<file path="src/rtl/cpu_pkg.sv">
// Shared CPU definitions: datapath widths, data-memory defaults, responder FSM
// state encoding and the captured request payload.
package cpu_pkg;

   localparam int unsigned DATA_W       = 64;
   localparam int unsigned ADDR_W       = 64;
   localparam int unsigned DMEM_DEPTH   = 64;
   localparam int unsigned DMEM_LATENCY = 2;
   localparam int unsigned CNT_W        = 4;

   typedef enum logic [1:0] {
      ST_IDLE    = 2'd0,
      ST_ACCESS  = 2'd1,
      ST_RESPOND = 2'd2
   } dmem_state_e;

   typedef struct packed {
      logic              write;
      logic [ADDR_W-1:0] addr;
      logic [DATA_W-1:0] wdata;
   } dmem_req_t;

endpackage

</file>
<file path="src/rtl/dmem_array.sv">
// Doubleword storage for the data memory: one synchronous write port and one
// combinational read port. Contents are never reset.
module dmem_array
   import cpu_pkg::*;
#(
   parameter int unsigned DEPTH = DMEM_DEPTH,
   parameter int unsigned IDX_W = (DEPTH > 1) ? $clog2(DEPTH) : 1
) (
   input  logic              clk,
   input  logic              we,
   input  logic [IDX_W-1:0]  waddr,
   input  logic [DATA_W-1:0] wdata,
   input  logic [IDX_W-1:0]  raddr,
   output logic [DATA_W-1:0] rdata_c
);

   logic [DATA_W-1:0] mem [DEPTH];

   always_ff @(posedge clk) begin
      if (we) begin
         mem[waddr] <= wdata;
      end
   end

   assign rdata_c = mem[raddr];

endmodule

</file>
<file path="src/rtl/data_mem_responder.sv">
// Data-memory responder for the memory-access stage: accepts one load/store,
// waits LATENCY cycles, then holds the response until consumed.
// Optional: define DMEM_ALIGN_CHECK_EN to fault on addresses not 8-byte aligned.
module data_mem_responder
   import cpu_pkg::*;
#(
   parameter int unsigned DEPTH   = DMEM_DEPTH,
   parameter int unsigned LATENCY = DMEM_LATENCY
) (
   input  logic              clk,
   input  logic              rst_n,
   input  logic              req_valid,
   output logic              req_ready,
   input  logic              req_write,
   input  logic [ADDR_W-1:0] req_addr,
   input  logic [DATA_W-1:0] req_wdata,
   output logic              rsp_valid,
   input  logic              rsp_ready,
   output logic [DATA_W-1:0] rsp_rdata,
   output logic              rsp_err,
   output logic              busy
);

   localparam int unsigned      IDX_W      = (DEPTH > 1) ? $clog2(DEPTH) : 1;
   localparam logic [ADDR_W-1:0] ADDR_LIMIT = ADDR_W'(DEPTH) << 3;
   localparam logic [CNT_W-1:0]  CNT_LOAD   = CNT_W'(LATENCY - 1);

   dmem_state_e       state, state_nxt;
   logic [CNT_W-1:0]  cnt, cnt_nxt;
   dmem_req_t         cap, cap_nxt;
   logic              rsp_valid_nxt, rsp_err_nxt;
   logic [DATA_W-1:0] rsp_rdata_nxt;
   logic              fault_c, mem_we_c;
   logic [IDX_W-1:0]  idx_c;
   logic [DATA_W-1:0] mem_rdata_c;

   // Fault classification of the captured request
   always_comb begin
      fault_c = (cap.addr >= ADDR_LIMIT);
`ifdef DMEM_ALIGN_CHECK_EN
      fault_c = fault_c | (cap.addr[2:0] != 3'b000);
`endif
      idx_c = cap.addr[3 +: IDX_W];
   end

   dmem_array #(
      .DEPTH (DEPTH),
      .IDX_W (IDX_W)
   ) u_dmem_array (
      .clk     (clk),
      .we      (mem_we_c),
      .waddr   (idx_c),
      .wdata   (cap.wdata),
      .raddr   (idx_c),
      .rdata_c (mem_rdata_c)
   );

   // Next-state and response logic
   always_comb begin
      state_nxt     = state;
      cnt_nxt       = cnt;
      cap_nxt       = cap;
      rsp_valid_nxt = rsp_valid;
      rsp_err_nxt   = rsp_err;
      rsp_rdata_nxt = rsp_rdata;
      mem_we_c      = 1'b0;
      case (state)
         ST_IDLE: begin
            if (req_valid && req_ready) begin
               cap_nxt.write = req_write;
               cap_nxt.addr  = req_addr;
               cap_nxt.wdata = req_wdata;
               cnt_nxt       = CNT_LOAD;
               state_nxt     = ST_ACCESS;
            end
         end
         ST_ACCESS: begin
            if (cnt == '0) begin
               // The access itself happens on the edge leaving ACCESS
               mem_we_c      = cap.write & ~fault_c;
               rsp_valid_nxt = 1'b1;
               rsp_err_nxt   = fault_c;
               rsp_rdata_nxt = (cap.write || fault_c) ? '0 : mem_rdata_c;
               state_nxt     = ST_RESPOND;
            end else begin
               cnt_nxt = cnt - CNT_W'(1);
            end
         end
         ST_RESPOND: begin
            if (rsp_ready) begin
               rsp_valid_nxt = 1'b0;
               rsp_err_nxt   = 1'b0;
               state_nxt     = ST_IDLE;
            end
         end
         default: state_nxt = ST_IDLE;
      endcase
   end

   always_ff @(posedge clk or negedge rst_n) begin
      if (!rst_n) begin
         state     <= ST_IDLE;
         cnt       <= '0;
         cap       <= '0;
         rsp_valid <= 1'b0;
         rsp_err   <= 1'b0;
         rsp_rdata <= '0;
         req_ready <= 1'b1;
         busy      <= 1'b0;
      end else begin
         state     <= state_nxt;
         cnt       <= cnt_nxt;
         cap       <= cap_nxt;
         rsp_valid <= rsp_valid_nxt;
         rsp_err   <= rsp_err_nxt;
         rsp_rdata <= rsp_rdata_nxt;
         req_ready <= (state_nxt == ST_IDLE);
         busy      <= (state_nxt != ST_IDLE);
      end
   end

endmodule

</file>
<file path="config.mk">
export PLATFORM = ihp-sg13g2
export DESIGN_NAME = data_mem_responder
export DESIGN_NICKNAME = d
export VERILOG_FILES = /design/src/rtl/cpu_pkg.sv /design/src/rtl/dmem_array.sv /design/src/rtl/data_mem_responder.sv
export SDC_FILE = /design/constraint.sdc
export NUM_CORES = 2
export LEC_CHECK = 0
export BUFFER_PORTS_ARGS = -buffer_cell sg13g2_buf_2
export CAP_MARGIN = 20
export CORE_MARGIN = 20
export CORE_UTILIZATION = 45
export DETAILED_ROUTE_END_ITERATION = 10
export PLACE_DENSITY = 0.64
export RECOVER_POWER = 25
export REMOVE_ABC_BUFFERS = 1
export SLEW_MARGIN = 40
export SYNTH_ARGS = -nofsm -noshare
export SYNTH_HDL_FRONTEND = slang
export SYNTH_SLANG_ARGS = --single-unit
</file>
<file path="constraint.sdc">
create_clock -name clk -period 2 [get_ports clk]
set_input_delay 0.4 -clock clk [delete_from_list [all_inputs] [get_ports clk]]
set_output_delay 0.4 -clock clk [all_outputs]
set_load 0.02 [all_outputs]
</file>
==> results.sh <==
export IMPL_ios=201
export IMPL_drv_slew=0
export IMPL_crit_chain="buf_2, inv_2, buf_4, buf_8, buf_2, buf_1, mux2_1, a22oi_1, o21ai_1, nor4_2, o21ai_1"
export IMPL_wirelength_mm=974
export IMPL_end_kind="flip-flop"
export IMPL_ir_drop_mv=26.6
export IMPL_setup_ws_ns=-0.190
export IMPL_whs_endpoint="cap[67]"
export IMPL_r2r_cells=11
export IMPL_die_width_um=946
export IMPL_synth_ff_latch_count=4296
export IMPL_ys_seq_area_share_pct=57.0
export IMPL_slew_headroom_pct=74.3
export IMPL_r2r_start="cap[68]"
export IMPL_cp_max_fo=8
export IMPL_hold_start="req_addr[3]"
export IMPL_layout_drive_gt1_share_pct=13.5
export IMPL_r2r_slack_ns=-0.19
export IMPL_routedWlPerCell_um=45.6
export IMPL_post_place_cells=20100
export IMPL_yosysWarnings=1
export IMPL_syn_area_per_cell_sq_um=25.7
export IMPL_gp_congestion=0.483
export IMPL_rsz0062_at_grt="yes"
export IMPL_hold_viol_final=0
export IMPL_cts_root_buf="buf_16"
export IMPL_tightest_slew_ns=0.644
export IMPL_seq_area_sq_um=210000
export IMPL_synth_cell_types=34
export IMPL_reg2reg_to="rsp_rdata[1]"
export IMPL_outcome="complete, but fails checks"
export IMPL_fin_crit_sh_pct=110
export IMPL_fin_util_pct=56.9
export IMPL_cp_arrival_ns=2.62
export IMPL_grt_remaining_overflow=0
export IMPL_skew_ns=0.0286
export IMPL_fmax_mhz=457
export IMPL_cts_tree="done"
export IMPL_clk_pin_slew_ns=0.03
export IMPL_start_kind="flip-flop"
export IMPL_num_vias=137000
export IMPL_drv_fanout=5
export IMPL_cts_max_path_buffers=5
export IMPL_placed_cell_area_sq_um=417000
export IMPL_required_ns=2.43
export IMPL_setup_viol=3475
export IMPL_drtPass1Iterations=5
export IMPL_initialDrtViolationCount=9254
export IMPL_crit_buf_inv=6
export IMPL_drcViolationCount=0
export IMPL_port_buffer_count=197
export IMPL_yosys_cell_count_top_type="mux2_1"
export IMPL_syn_inst=14400
export IMPL_synth_ff_type="dfrbpq_1"
export IMPL_die_y_um=946
export IMPL_hpwlAfterDp_mm=729
export IMPL_grt_max_degree=17
export IMPL_synthTopCellsByCount="mux2_1, dfrbpq_1, a22oi_1"
export IMPL_grt_pass1_vias=141000
export IMPL_cts_buffers=735
export IMPL_design_area_sq_um=465000
export IMPL_slowest_stage="nor4_2"
export IMPL_critPathMaxStageDelay_ns=0.26
export IMPL_rows=239
export IMPL_layout_nets=21400
export IMPL_finalSetupTns_ns=-205.01
export IMPL_p_leak_nw=26200
export IMPL_dieArea_sq_um=895000
export IMPL_drtAntennaViolNets=0
export IMPL_instances_no_fill=21300
export IMPL_hold_class="in -> reg"
export IMPL_netlist_area_sq_um=369000
export IMPL_clk_latency_ns=0.58
export IMPL_start_util_pct=45.2
export IMPL_cp_startpoint="cap[68]"
export IMPL_yosys_top_cells_area="dfrbpq_1, mux2_1, buf_16"
export IMPL_fillers=39500
export IMPL_syn2layout_area_growth_pct=25.9
export IMPL_h_tree_depth=7
export IMPL_cts_sinks=4296
export IMPL_antenna_found_initial=16
export IMPL_synth_top_area_share_pct=57.0
export IMPL_crit_family="buffers and inverters"
export IMPL_yosys_area_top_type="dfrbpq_1"
export IMPL_drv_cap=0
export IMPL_coreArea_sq_um=818000
export IMPL_period_needed_ns=2.19
export IMPL_multi_input_area_sq_um=131000
export IMPL_grt_pass1_wl_mm=1330
export IMPL_critPathKind="reg -> reg"
export IMPL_power_per_cell_area_nw_per_um2=555
export IMPL_grt_usage_pct=13.5
export IMPL_hold_path_depth=4
export IMPL_via_per_inst=6.44
export IMPL_violations="max-fanout violations, negative setup slack"
export IMPL_taps=0
-- layout by cell type, fill, tap and decap left out, drive strengths merged, types with 4 or more instances in the layout --
cell type,synthesis,routed
nand2b,136,136
nand3,72,72
inv,24,26
and2,37,37
nor4,42,42
a21o,72,72
antennanp,0,4
nor2b,16,16
nor3,22,22
or2,18,18
a21oi,339,339
buf,1661,4385
and3,12,12
a22oi,939,939
tiehi,1,4096
and4,18,18
dlygate4sd3,0,126
mux4,185,185
nand2,196,196
dfrbpq,4296,4296
a221oi,409,409
o21ai,530,530
nor2,342,342
mux2,4999,4999
nand4,24,24
-- worst max path at each step --
stage	endpoint	depth (start not counted)
final	rsp_rdata[1]	11
after global placement	rsp_rdata[1]	11
after detailed placement	rsp_rdata[60]	11
after floorplan	rsp_rdata[16]	7
after CTS	u_dmem_array.mem[63][20]	14
after global routing	u_dmem_array.mem[35][63]	13
-- flip-flops by register name (all words and copies together) (netlist names) --
| register | flops |
|---|---|
| req_ready | 1 |
| rsp_valid | 1 |
| rsp_err | 1 |
| cnt | 4 |
| state | 2 |
| u_dmem_array.mem | 4096 |
| rsp_rdata | 64 |
| cap | 126 |
| busy | 1 |
-- final cells by class --
type | count | share of cell area, %
Clock buffer | 762 | 7.42
Multi-Input combinational cell | 8412 | 28.1
Clock inverter | 2 | 0.00351
Timing Repair Buffer | 3749 | 12.8
Inverter | 24 | 0.0308
Tie cell | 4096 | 6.39
Sequential cell | 4296 | 45.2
Antenna cell | 4 | 0.00468
-- metrics by stage --
| step | hold slack [ns] | total power, mW | worst slack (ns) |
|---|---|---|---|
| 3_5_place_dp | 0.305 | 175 | -0.426 |
| 5_1_grt | 0.00806 | 265 | -0.372 |
| 6_report | 0.254 | 258 | -0.190 |
| 2_1_floorplan | 0.286 | 138 | -24.67 |
| 4_1_cts | 0.00406 | 257 | -0.250 |
| 3_3_place_gp | 0.306 | 175 | -0.459 |
-- worst min-delay path, stage by stage --
cell	delay [ns]
buf_2	0.08
nand2_1	0.05
o21ai_1	0.13
buf_8	0.12
-- cell families after synthesis --
kind of cell    count (synthesis)  synth area share [%]
mux                          5184                  26.5
flops                        4296                  57.0
compound gates               2289                  6.75
buf+inv                      1685                  7.61
simple gates                  939                  2.21
other cells                     1               0.00196
-- report_power, final --
part           switching (mW)  internal [mW]  total [mW]
clock network            27.9           55.4        83.3
registers                1.56            118         120
logic                    34.9           20.1        55.0
total                    64.4            194         258
-- metal layers --
layer | GRT usage [%] | routed length (um) | share of wire (%)
Metal5 | 0.0621 | 1560 | 0.16
Metal3 | 23.3 | 461000 | 47
Metal2 | 30.5 | 473000 | 49
Metal4 | 0.600 | 38300 | 3.9
-- timing repair --
action,4_1_cts,5_1_grt
hold buffers,126,0
setup buffers,161,205
gates cloned,0,0
pin swaps,51,33
endpoints found under the setup margin,4112,4150
gates resized for setup,427,231
hold endpoints to repair,131,0
Note: power is estimated with default switching activity, not from simulation.
